--- src/rtl/smac_layer_ctrl_fsm_pkg.sv ---
// Shared types and default sizing for the SMAC layer control FSM.
package smac_ctrl_pkg;

    localparam int PW  = 8;          // max weight precision (bits)
    localparam int PA  = 8;          // max activation precision (bits)
    localparam int MNO = 288;        // max output filters per layer
    localparam int MNV = 224 * 224;  // max conv volumes per layer

    typedef enum logic [3:0] {
        IDLE,
        CONFIG,
        LOAD_W,
        COMPUTE,
        UPDATE_IDX,
        QUANT,
        WRITE_BACK,
        VOL_END,
        VOL_CHK,
        DONE
    } state_t;

endpackage

--- src/rtl/smac_layer_ctrl_fsm_if.sv ---
// Status flags in and counter/datapath strobes out of the layer control FSM.
interface smac_layer_ctrl_fsm_if;
    logic start;
    logic abort;
    logic mem_valid;
    logic wb_ready;
    logic cnt_sr_w7;
    logic term_ac1;
    logic term_ac2;
    logic bit_m;
    logic last_fil;
    logic update;
    logic done_quant;
    logic relu_done;
    logic op_done;

    logic cnt_load;
    logic cnt_clear_start;
    logic cnt_clear_finish;
    logic cnt_clear_vol;
    logic wei_load;
    logic w_en_w;
    logic w_and_s_ac1;
    logic valid_ac2;
    logic valid_ac3;
    logic act_wb;
    logic cnt_in_vol;
    logic busy;
    logic layer_done;

    modport slave (
        input  start, abort, mem_valid, wb_ready, cnt_sr_w7, term_ac1, term_ac2,
               bit_m, last_fil, update, done_quant, relu_done, op_done,
        output cnt_load, cnt_clear_start, cnt_clear_finish, cnt_clear_vol, wei_load,
               w_en_w, w_and_s_ac1, valid_ac2, valid_ac3, act_wb, cnt_in_vol, busy,
               layer_done
    );

    modport master (
        output start, abort, mem_valid, wb_ready, cnt_sr_w7, term_ac1, term_ac2,
               bit_m, last_fil, update, done_quant, relu_done, op_done,
        input  cnt_load, cnt_clear_start, cnt_clear_finish, cnt_clear_vol, wei_load,
               w_en_w, w_and_s_ac1, valid_ac2, valid_ac3, act_wb, cnt_in_vol, busy,
               layer_done
    );
endinterface

--- src/rtl/smac_layer_ctrl_fsm_valid_pipe.sv ---
// One-cycle registration of the ac2/ac3 valid terms; flush wins over capture,
// and the regs hold while the compute stage is stalled.
module smac_valid_pipe (
    input  logic clk,
    input  logic rst_n,
    input  logic en,
    input  logic flush,
    input  logic ac2_in,
    input  logic ac3_in,
    output logic ac2_q,
    output logic ac3_q
);
    logic ac2_d, ac3_d;

    // next value: clear on flush, capture when enabled, else hold
    always_comb begin
        ac2_d = ac2_q;
        ac3_d = ac3_q;
        if (flush) begin
            ac2_d = 1'b0;
            ac3_d = 1'b0;
        end else if (en) begin
            ac2_d = ac2_in;
            ac3_d = ac3_in;
        end
    end

    // pipeline registers
    always_ff @(posedge clk or negedge rst_n) begin
        if (!rst_n) begin
            ac2_q <= 1'b0;
            ac3_q <= 1'b0;
        end else begin
            ac2_q <= ac2_d;
            ac3_q <= ac3_d;
        end
    end
endmodule

--- src/rtl/smac_layer_ctrl_fsm.sv ---
// Layer-level control FSM for the SMAC engine. Strobes are decoded from the
// registered state and gated by this cycle's handshake inputs.
module smac_layer_ctrl_fsm
    import smac_ctrl_pkg::*;
(
    input  logic                    clk,
    input  logic                    rst_n,
    smac_layer_ctrl_fsm_if.slave    bus
);
    state_t state_q, state_d;
    logic   vld_ac2_q, vld_ac3_q;
    logic   pipe_en, pipe_flush;

    // capture valid terms only on productive compute cycles; any move out of
    // COMPUTE (including abort) empties the pipe
    assign pipe_en    = (state_q == COMPUTE) && bus.mem_valid;
    assign pipe_flush = (state_d != COMPUTE);

    smac_valid_pipe u_valid_pipe (
        .clk    (clk),
        .rst_n  (rst_n),
        .en     (pipe_en),
        .flush  (pipe_flush),
        .ac2_in (bus.term_ac1),
        .ac3_in (bus.term_ac2 & bus.bit_m),
        .ac2_q  (vld_ac2_q),
        .ac3_q  (vld_ac3_q)
    );

    // state register
    always_ff @(posedge clk or negedge rst_n) begin
        if (!rst_n) state_q <= IDLE;
        else        state_q <= state_d;
    end

    assign bus.busy = (state_q != IDLE);

    // next-state and strobe decode; abort overrides everything
    always_comb begin
        state_d              = state_q;
        bus.cnt_load         = 1'b0;
        bus.cnt_clear_start  = 1'b0;
        bus.cnt_clear_finish = 1'b0;
        bus.cnt_clear_vol    = 1'b0;
        bus.wei_load         = 1'b0;
        bus.w_en_w           = 1'b0;
        bus.w_and_s_ac1      = 1'b0;
        bus.valid_ac2        = 1'b0;
        bus.valid_ac3        = 1'b0;
        bus.act_wb           = 1'b0;
        bus.cnt_in_vol       = 1'b0;
        bus.layer_done       = 1'b0;
        if (bus.abort) begin
            state_d              = IDLE;
            bus.cnt_clear_start  = 1'b1;
            bus.cnt_clear_finish = 1'b1;
            bus.cnt_clear_vol    = 1'b1;
        end else begin
            case (state_q)
                IDLE: if (bus.start) state_d = CONFIG;
                CONFIG: begin
                    bus.cnt_load         = 1'b1;
                    bus.cnt_clear_start  = 1'b1;
                    bus.cnt_clear_finish = 1'b1;
                    bus.cnt_clear_vol    = 1'b1;
                    state_d              = LOAD_W;
                end
                LOAD_W: if (bus.mem_valid) begin
                    bus.wei_load = 1'b1;
                    if (bus.cnt_sr_w7) state_d = COMPUTE;
                end
                COMPUTE: if (bus.mem_valid) begin
                    bus.w_en_w      = 1'b1;
                    bus.w_and_s_ac1 = 1'b1;
                    bus.valid_ac2   = vld_ac2_q;
                    bus.valid_ac3   = vld_ac3_q;
                    if (vld_ac3_q && bus.last_fil) state_d = QUANT;
                    else if (bus.update)           state_d = UPDATE_IDX;
                end
                UPDATE_IDX: begin
                    bus.cnt_clear_start = 1'b1;
                    state_d             = LOAD_W;
                end
                QUANT: if (bus.done_quant) state_d = WRITE_BACK;
                WRITE_BACK: if (bus.wb_ready) begin
                    bus.act_wb = 1'b1;
                    if (bus.relu_done) state_d = VOL_END;
                end
                VOL_END: begin
                    bus.cnt_in_vol       = 1'b1;
                    bus.cnt_clear_finish = 1'b1;
                    state_d              = VOL_CHK;
                end
                VOL_CHK: begin
                    if (bus.op_done) begin
                        state_d = DONE;
                    end else begin
                        bus.cnt_clear_start = 1'b1;
                        state_d             = LOAD_W;
                    end
                end
                DONE: begin
                    bus.layer_done = 1'b1;
                    state_d        = IDLE;
                end
                default: state_d = IDLE;
            endcase
        end
    end
endmodule

--- src/flat_wrapper.sv ---
// flat-port wrapper written by rule: the top's interface ports become plain ports
module smac_layer_ctrl_fsm_flat import smac_ctrl_pkg::*;
  (clk, rst_n, bus_start, bus_abort, bus_mem_valid, bus_wb_ready, bus_cnt_sr_w7, bus_term_ac1, bus_term_ac2, bus_bit_m, bus_last_fil, bus_update, bus_done_quant, bus_relu_done, bus_op_done, bus_cnt_load, bus_cnt_clear_start, bus_cnt_clear_finish, bus_cnt_clear_vol, bus_wei_load, bus_w_en_w, bus_w_and_s_ac1, bus_valid_ac2, bus_valid_ac3, bus_act_wb, bus_cnt_in_vol, bus_busy, bus_layer_done);
  smac_layer_ctrl_fsm_if bus_i ();
  input  logic clk;
  input  logic rst_n;
  input wire logic [$bits(bus_i.start)-1:0] bus_start;
  input wire logic [$bits(bus_i.abort)-1:0] bus_abort;
  input wire logic [$bits(bus_i.mem_valid)-1:0] bus_mem_valid;
  input wire logic [$bits(bus_i.wb_ready)-1:0] bus_wb_ready;
  input wire logic [$bits(bus_i.cnt_sr_w7)-1:0] bus_cnt_sr_w7;
  input wire logic [$bits(bus_i.term_ac1)-1:0] bus_term_ac1;
  input wire logic [$bits(bus_i.term_ac2)-1:0] bus_term_ac2;
  input wire logic [$bits(bus_i.bit_m)-1:0] bus_bit_m;
  input wire logic [$bits(bus_i.last_fil)-1:0] bus_last_fil;
  input wire logic [$bits(bus_i.update)-1:0] bus_update;
  input wire logic [$bits(bus_i.done_quant)-1:0] bus_done_quant;
  input wire logic [$bits(bus_i.relu_done)-1:0] bus_relu_done;
  input wire logic [$bits(bus_i.op_done)-1:0] bus_op_done;
  output wire logic [$bits(bus_i.cnt_load)-1:0] bus_cnt_load;
  output wire logic [$bits(bus_i.cnt_clear_start)-1:0] bus_cnt_clear_start;
  output wire logic [$bits(bus_i.cnt_clear_finish)-1:0] bus_cnt_clear_finish;
  output wire logic [$bits(bus_i.cnt_clear_vol)-1:0] bus_cnt_clear_vol;
  output wire logic [$bits(bus_i.wei_load)-1:0] bus_wei_load;
  output wire logic [$bits(bus_i.w_en_w)-1:0] bus_w_en_w;
  output wire logic [$bits(bus_i.w_and_s_ac1)-1:0] bus_w_and_s_ac1;
  output wire logic [$bits(bus_i.valid_ac2)-1:0] bus_valid_ac2;
  output wire logic [$bits(bus_i.valid_ac3)-1:0] bus_valid_ac3;
  output wire logic [$bits(bus_i.act_wb)-1:0] bus_act_wb;
  output wire logic [$bits(bus_i.cnt_in_vol)-1:0] bus_cnt_in_vol;
  output wire logic [$bits(bus_i.busy)-1:0] bus_busy;
  output wire logic [$bits(bus_i.layer_done)-1:0] bus_layer_done;
  assign bus_i.start = bus_start;
  assign bus_i.abort = bus_abort;
  assign bus_i.mem_valid = bus_mem_valid;
  assign bus_i.wb_ready = bus_wb_ready;
  assign bus_i.cnt_sr_w7 = bus_cnt_sr_w7;
  assign bus_i.term_ac1 = bus_term_ac1;
  assign bus_i.term_ac2 = bus_term_ac2;
  assign bus_i.bit_m = bus_bit_m;
  assign bus_i.last_fil = bus_last_fil;
  assign bus_i.update = bus_update;
  assign bus_i.done_quant = bus_done_quant;
  assign bus_i.relu_done = bus_relu_done;
  assign bus_i.op_done = bus_op_done;
  assign bus_cnt_load = bus_i.cnt_load;
  assign bus_cnt_clear_start = bus_i.cnt_clear_start;
  assign bus_cnt_clear_finish = bus_i.cnt_clear_finish;
  assign bus_cnt_clear_vol = bus_i.cnt_clear_vol;
  assign bus_wei_load = bus_i.wei_load;
  assign bus_w_en_w = bus_i.w_en_w;
  assign bus_w_and_s_ac1 = bus_i.w_and_s_ac1;
  assign bus_valid_ac2 = bus_i.valid_ac2;
  assign bus_valid_ac3 = bus_i.valid_ac3;
  assign bus_act_wb = bus_i.act_wb;
  assign bus_cnt_in_vol = bus_i.cnt_in_vol;
  assign bus_busy = bus_i.busy;
  assign bus_layer_done = bus_i.layer_done;
  smac_layer_ctrl_fsm u_core (.clk(clk), .rst_n(rst_n), .bus(bus_i));
endmodule
--- config.mk ---
export PLATFORM = ihp-sg13g2
export DESIGN_NAME = smac_layer_ctrl_fsm_flat
export DESIGN_NICKNAME = d
export VERILOG_FILES = /design/src/rtl/smac_layer_ctrl_fsm_pkg.sv /design/src/rtl/smac_layer_ctrl_fsm_if.sv /design/src/rtl/smac_layer_ctrl_fsm_valid_pipe.sv /design/src/rtl/smac_layer_ctrl_fsm.sv /design/src/flat_wrapper.sv
export SDC_FILE = /design/constraint.sdc
export NUM_CORES = 1
export LEC_CHECK = 0
export BUFFER_PORTS_ARGS = -buffer_cell sg13g2_buf_1
export CORE_AREA = 18 18 81 84
export DETAILED_ROUTE_END_ITERATION = 10
export DIE_AREA = 0 0 99 102
export SYNTH_ARGS = -nofsm -noshare
export SYNTH_HDL_FRONTEND = slang
export SYNTH_SLANG_ARGS = --single-unit
export TNS_END_PERCENT = 50
--- constraint.sdc ---
create_clock -name clk -period 1.6 [get_ports clk]
set_input_delay 0.32 -clock clk [delete_from_list [all_inputs] [get_ports clk]]
set_output_delay 0.32 -clock clk [all_outputs]
set_load 0.02 [all_outputs]
### Word level (Yosys, flattened, before mapping)

Cells that the tools add are included.

| cells by class | value |
|---|---|
| eq/ne operators | 10 |
| mux-type cells | 42 |
| bitwise gates (word level) | 1 |
| reductions and logical operators | 7 |

Operators by type and width:

| cell | number |
|---|---|
| 4-bit two-way mux | 11 |
| 4-bit case mux with 8 select lines | 1 |
| 1-bit two-way mux | 29 |
| 4-bit by 3-bit == test with 1-bit output (second input constant) | 4 |
| 4-bit by 2-bit == test with 1-bit output (second input constant) | 2 |
| 4-bit == test (second input constant) | 2 |
| 4-bit by 1-bit == test with 1-bit output (second input constant) | 1 |
| 4-bit zero test | 1 |
| 4-bit by 2-bit != test with 1-bit output (second input constant) | 1 |
| 4-bit nonzero test | 1 |
| 2-bit OR reduction | 2 |
| 1-bit logical AND | 2 |
| 1-bit case mux with 2 select lines | 1 |
| 2-bit nonzero test | 1 |
| 1-bit bitwise AND | 1 |

| word-level totals | value |
|---|---|
| register bits after elaboration | 6 |
| bits of input ports | 15 |
| output and inout bits | 13 |
| word-level logic and storage cells | 63 |

### Depth between registers and ports, before layout

Gate-level depths: netlist (run 1).

| depth | value |
|---|---|
| depth in word-level cells | 7 |
| gate-level depth with buffers | 6 |
| gate-level depth less buffers | 5 |

### Modules after synthesis

A second synthesis (run 1) with hierarchy kept.

| unflattened totals | value |
|---|---|
| cells, all modules | 83 |
| area total of the unflattened synthesis | 1139.4 sq um |

By module, submodules not included:

| module | instances | cells an instance | area each (sq um) | sequential area each (sq um) |
|---|---|---|---|---|
| smac_layer_ctrl_fsm | 1 | 75 | 990.6 | 196.0 |
| smac_valid_pipe | 1 | 8 | 148.8 | 98.0 |

### Worst setup path after synthesis (run 1)

OpenSTA, ideal clock, no wires.

| path | value |
|---|---|
| path type | register to output |
| start point | register u_core.state_q[2] |
| end point | output bus_valid_ac2 |
| arrival time | 0.934 ns |
| required time | 1.280 ns |
| slack | 0.346 ns |
| stages on the path, launching flop included | 6 |
| buffers on the path | 1 |
| path through | dfrbpq_1 > buf_8 > nor2_2 > nand4_1 > nor2_2 > and2_1 |

| on the way | value |
|---|---|
| cells in the longest elaborated chain, start to end | 3 |

Ends and longest elaborated chain:

| element | RTL line | text |
|---|---|---|
| start, declared | smac_layer_ctrl_fsm.sv:10 | `state_t state_q, state_d;` |
| start signal, assigned | smac_layer_ctrl_fsm.sv:33 | `else state_q <= state_d;` |
| 4-bit by 2-bit == test with 1-bit output | smac_layer_ctrl_fsm.sv:59 | `case (state_q)` |
| 1-bit two-way mux | smac_layer_ctrl_fsm.sv:59 |  |
| 1-bit two-way mux | smac_layer_ctrl_fsm.sv:53 | `if (bus.abort) begin` |
| end, declared | flat_wrapper.sv:27 | `output wire logic [$bits(bus_i.valid_ac2)-1:0] bus_valid_ac2;` |

Every way passes these cells.

### Worst setup path in the final report (run 1)

| path | value |
|---|---|
| start point | register u_core.state_q[2] |
| end point | output bus_valid_ac3 |

| on the way | value |
|---|---|
| cells in the longest elaborated chain, start to end | 3 |

Ends and longest elaborated chain:

| element | RTL line | text |
|---|---|---|
| 4-bit by 2-bit == test with 1-bit output | smac_layer_ctrl_fsm.sv:59 |  |
| 1-bit two-way mux | smac_layer_ctrl_fsm.sv:59 |  |
| 1-bit two-way mux | smac_layer_ctrl_fsm.sv:53 |  |
| end, declared | flat_wrapper.sv:28 | `output wire logic [$bits(bus_i.valid_ac3)-1:0] bus_valid_ac3;` |

Every way passes these cells.

==> results of run 1 <==
-- area by class of cell --
cell class	count	area (um^2)	share of cell area [%]
Clock buffer	3	27.2	2.20
Inverter	7	39.9	3.23
Multi-Input combinational cell	64	644	52.1
Sequential cell	6	294	23.8
Timing Repair Buffer	32	232	18.8
-- cells in the mapped netlist --
cell type	count	share of area [%]
nand3_1	3	2.6
nand2b_1	2	1.7
buf_2	1	0.85
buf_8	2	4.4
dfrbpq_1	6	28
inv_1	6	3.1
and4_1	3	4.1
a21o_1	2	2.4
nor2b_2	2	2.4
buf_1	2	1.4
nor2b_1	2	1.7
and2_1	3	2.6
a22oi_1	3	3.1
nor3_2	1	1.5
nand4_1	4	4.1
nor4_1	1	1.0
buf_4	1	1.4
xnor2_1	1	1.4
inv_2	1	0.68
o21ai_1	6	5.1
nor3_1	5	4.3
nor4_2	1	2.0
a21oi_1	9	7.7
nand2_1	7	4.8
nor2_1	5	3.4
nor2_2	3	3.1
mux2_1	1	1.7
-- path summary, 6_finish.rpt --
check | end | slack [ns] | cells after the start
worst max-delay path | bus_valid_ac3 | 0.18 | 5
worst max register to register | u_core.u_valid_pipe.ac2_q | 0.48 | 6
min in group asynchronous | u_core.state_q[2] | 0.46 | 1
max in group asynchronous | u_core.state_q[0] | 1.12 | 1
worst min-delay path | u_core.u_valid_pipe.ac3_q | 0.34 | 2
worst min register to register | u_core.u_valid_pipe.ac3_q | 0.34 | 2
-- per-stage QoR --
| stage | setup slack, ns | power (mW) | hold WS, ns |
|---|---|---|---|
| CTS | 0.171 | 0.375 | 0.352 |
| finish | 0.177 | 0.375 | 0.345 |
| detailed placement | 0.335 | 0.305 | 0.342 |
| global placement | 0.361 | 0.304 | 0.338 |
| global route | 0.0672 | 0.394 | 0.392 |
| floorplan | 0.346 | 0.279 | 0.306 |
-- power by group --
part	internal (mW)	total, mW	switching, mW
combinational	0.0332	0.0882	0.0550
sequential	0.210	0.215	0.00477
clock	0.0368	0.0718	0.0348
total	0.280	0.375	0.0946
-- state kept, by name, summed over array words and instances, names as in the netlist --
register / flops
u_core.state_q: 4
u_core.u_valid_pipe.ac2_q: 1
u_core.u_valid_pipe.ac3_q: 1
-- layer usage --
metal   up-vias  wire (um)  track usage [%]
Metal2      293       1450             9.87
Metal3        4       1060             5.46
Metal5        -          0                0
Metal1      355          -                -
Metal4        0          6                0
-- cells by family after synthesis --
kind of cell,share of synthesized area [%]
AO/OA/AOI/OAI,18.3
XOR/XNOR,1.37
buffers and inverters,11.8
flip-flops,27.6
multiplexers,1.71
AND/OR/NAND/NOR,39.3
-- critical path, cell delays in order (launching register included) --
cell,delay (ns)
dfrbpq_1,0.26
nor2_2,0.15
nand4_1,0.20
nor2_2,0.11
and2_1,0.11
buf_1,0.12
==> metrics.yaml, run 1 <==
placed_design:
  gp_congestion: 0.498
  dpl.hpwl_mm: 2.13
  dpl_cell_area_mm2: 0.00121
  placed_cells: 109
  io_buffer_count: 27
hold_path:
  min_path_type: "reg -> reg"
  min-delay-start: "u_core.u_valid_pipe.ac3_q"
layout:
  final_common_cell: "buf_1"
  syn_to_final_growth_pct: 16.4
  nets: 129
  num_antenna_cells: 0
  finalInstanceArea_mm2: 0.00124
  drive_gt1_share_pct: 9.82
  utilization_pct: 30.9
  final_cells: 112
  fill_cells: 294
  final_cell_mix: "buf_1 (32), a21oi_1 (9), nand2_1 (7)"
sta:
  setup-tns-final_ns: 0
  drv_slew: 0
  hold_violations: 0
  post-route-period-util_pct: 88.9
  fmax_ghz: 0.703
  finClkSkew_ns: 0.00179
  setup_viol: 0
  drv_fanout: 0
  tightest_slew_ns: 0.187
  rsz0062_at_grt: "false"
  maxSlewHeadroom_pct: 92.6
  fin_crit_ns: 1.42
drt:
  drtAntennaViolNets: 0
  drc_errors: 0
  drtIter0Drc: 55
  viasPerCell: 5.82
  vias: 652
  drt-total-wl_mm: 2.51
  detail_route.wl_per_cell_um: 22.4
  first_pass_iters: 4
run_status:
  status: "finished, final reports clean"
yosys:
  synth_cell_types: 27
  avgSynthCellArea_um2: 12.8
  ys_warn_count: 1
  seq_area_frac_synth_pct: 27.6
  synth-seq-cells: 6
  postSynthCellCount: 83
  synth_area_mm2: 0.00106
  syn-num-nets: 98
worst_setup_path:
  endpoint_kind: "output port"
  path_max_fanout: 8
  crit_start: "u_core.state_q[2]"
  cp.arrival_ns: 1.10
  critPathKind: "reg -> out"
  required_ns: 1.28
  r2r-start: "u_core.state_q[2]"
  cp-start-kind: "flop"
grt:
  overflow: 0
  grt_usage_pct: 3.72
  grt_max_degree: 9
  grt_pass1_vias: 670
  grt_pass1_wl_mm: 4.11
  antenna_found_initial: 0
die:
  coreArea_mm2: 0.00401
  num_io_pins: 28
  start_util_pct: 26.5
  die_w_um: 99
  n_tap_cell: 0
  row_count: 17
  fp.dieH_um: 102
  dieArea_mm2: 0.0101
clocking:
  cts_hold_repair.buffers: 0
  clk_latency_ns: 0.15
  path_clk_slew_ns: 0.04
  ctsResizeCount: 0
  cts_tree: "done"
  root_buffer: "buf_2"
  cts_buffers: 3
  cts_setup_buffers: 0
  cts.sinks: 6
  htree_levels: 1
  clockBufferDepth: 2
pwr:
  vdd_drop_max_v: 0.00102
  p_per_area_mw_per_mm2: 303
  cellLeakagePower_nw: 173
job:
  maxCapViolCount: 0
No activity file was read; power rests on OpenSTA's default activity.
==> run 2: changes to the inputs <==
Clock period 1.6 ns to 1.2 ns, I/O delays scaled along.
==> metrics.yaml, run 2 (synthesis results as in run 1) <==
grt:
  grt_max_degree: 8
  antenna_found_initial: 0
  overflow: 0
  grt_usage_pct: 3.67
  grt_pass1_wl_mm: 4.18
  grt_pass1_vias: 678
layout:
  syn_to_final_growth_pct: 28.2
  drive_gt1_share_pct: 27.6
  num_antenna_cells: 0
  seq_area_um2: 299
  fill_cells: 284
  multi_input_area_um2: 679
  final_common_cell: "buf_1"
  final_cell_mix: "buf_1 (25), buf_2 (11), a21oi_1 (9), nand2_1 (6), o21ai_1 (6)"
  top_regs: "u_core.state_q: 4 flops, u_core.u_valid_pipe.ac2_q: 1 flops, u_core.u_valid_pipe.ac3_q: 1 flops"
  largest_reg_flops: 4
  largest_register: "u_core.state_q"
  finalInstanceArea_mm2: 0.00136
  final_cells: 116
  nets: 133
placed_design:
  dpl_cell_area_mm2: 0.00123
  dpl.hpwl_mm: 2.18
  placed_cells: 112
  gp_congestion: 0.499
  dpl_worst_slack_ns: 0.0996
  io_buffer_count: 27
worst_setup_path:
  critPathKind: "reg -> out"
  endpoint_kind: "output port"
  cpPeakStageDelay_ns: 0.23
  required_ns: 0.96
  crit_path_top_delay_cell: "dfrbpq_2"
  cp-start-kind: "flop"
  crit_chain: "nor2b_2 > a21o_1 > a22oi_1 > o21ai_1 > buf_2"
  path_max_fanout: 6
  cp.arrival_ns: 0.91
drt:
  drtAntennaViolNets: 0
  drc_errors: 0
  drt-total-wl_mm: 2.62
  viasPerCell: 5.83
  vias: 676
  detail_route.wl_per_cell_um: 22.6
  drtIter0Drc: 50
  first_pass_iters: 4
sta:
  finClkSkew_ns: 0.00129
  whs_ns: 0.304
  fmax_ghz: 0.867
  hold_violations: 0
  fin_crit_ns: 1.15
  post-route-period-util_pct: 96.1
  setup_viol: 0
  tightest_slew_ns: 0.198
  maxSlewHeadroom_pct: 92.1
  rsz0062_at_grt: "true"
  drv_fanout: 0
  drv_slew: 0
  setup-tns-final_ns: 0
  setup_ws_ns: 0.0463
clocking:
  clockBufferDepth: 2
  clk_latency_ns: 0.15
  htree_levels: 1
  cts_buffers: 3
  cts_tree: "done"
  path_clk_slew_ns: 0.04
  cts_hold_repair.buffers: 0
  cts.sinks: 6
  root_buffer: "buf_2"
pwr:
  cellLeakagePower_nw: 168
  p_per_area_mw_per_mm2: 377
  vdd_drop_max_v: 0.00139
hold_path:
  min_path_type: "in -> reg"
job:
  maxCapViolCount: 0
die:
  die_w_um: 99
  row_count: 17
  n_tap_cell: 0
  dieArea_mm2: 0.0101
  coreArea_mm2: 0.00401
  num_io_pins: 28
  start_util_pct: 26.5
  fp.dieH_um: 102
run_status:
  status: "finished, final reports clean"
## run 2: final cells by class
type	count	area share, %
multi-input combinational	64	49.8
timing repair buffer	36	23.2
sequential	6	22.0
inverter	7	3.06
clock buffer	3	2.00
## run 2: repair_timing
action	4_1_cts	5_1_grt
gates cloned	0	0
pin swaps	1	4
setup endpoints to repair	6	10
setup buffers	0	1
gates resized for setup	5	18
## run 2: per-layer routing
metal / routed length, um / up-vias / global-route usage (%)
Metal3: 1090 / 20 / 5.31
Metal4: 70 / 2 / 0
Metal1: - / 364 / -
Metal5: 1 / - / 0
Metal2: 1460 / 290 / 9.83
## run 2: path summary, 6_finish.rpt
path | depth (start not counted) | endpoint | slack, ns | startpoint
max | 5 | bus_cnt_clear_start | 0.05 | u_core.state_q[3]
min | 3 | u_core.state_q[3] | 0.30 | bus_op_done
max reg2reg | 6 | u_core.u_valid_pipe.ac2_q | 0.24 | u_core.state_q[0]
min reg2reg | 1 | u_core.state_q[2] | 0.32 | u_core.state_q[3]
max in group asynchronous | 1 | u_core.state_q[3] | 0.78 | rst_n
min in group asynchronous | 1 | u_core.state_q[2] | 0.39 | rst_n
## run 2: through the flow
| step | total power, mW | utilization (%) |
|---|---|---|
| after floorplan | 0.372 | - |
| after CTS | 0.506 | 31.7 |
| after detailed placement | 0.408 | 30.8 |
| final | 0.514 | 34.0 |
| after global placement | 0.406 | 30.8 |
| after global routing | 0.541 | 34.0 |
## run 2: critical path: cells and delay by family, from the launching register on
kind	cells	cell delay, ns
simple gates	1	0.14
compound gates	3	0.28
buf+inv	1	0.12
flops	1	0.23
## run 2: report_power, final
part	switching, mW	internal [mW]	total (mW)
combinational	0.0752	0.0522	0.127
clock	0.0486	0.0492	0.0979
sequential	0.00769	0.281	0.289
total	0.132	0.382	0.514
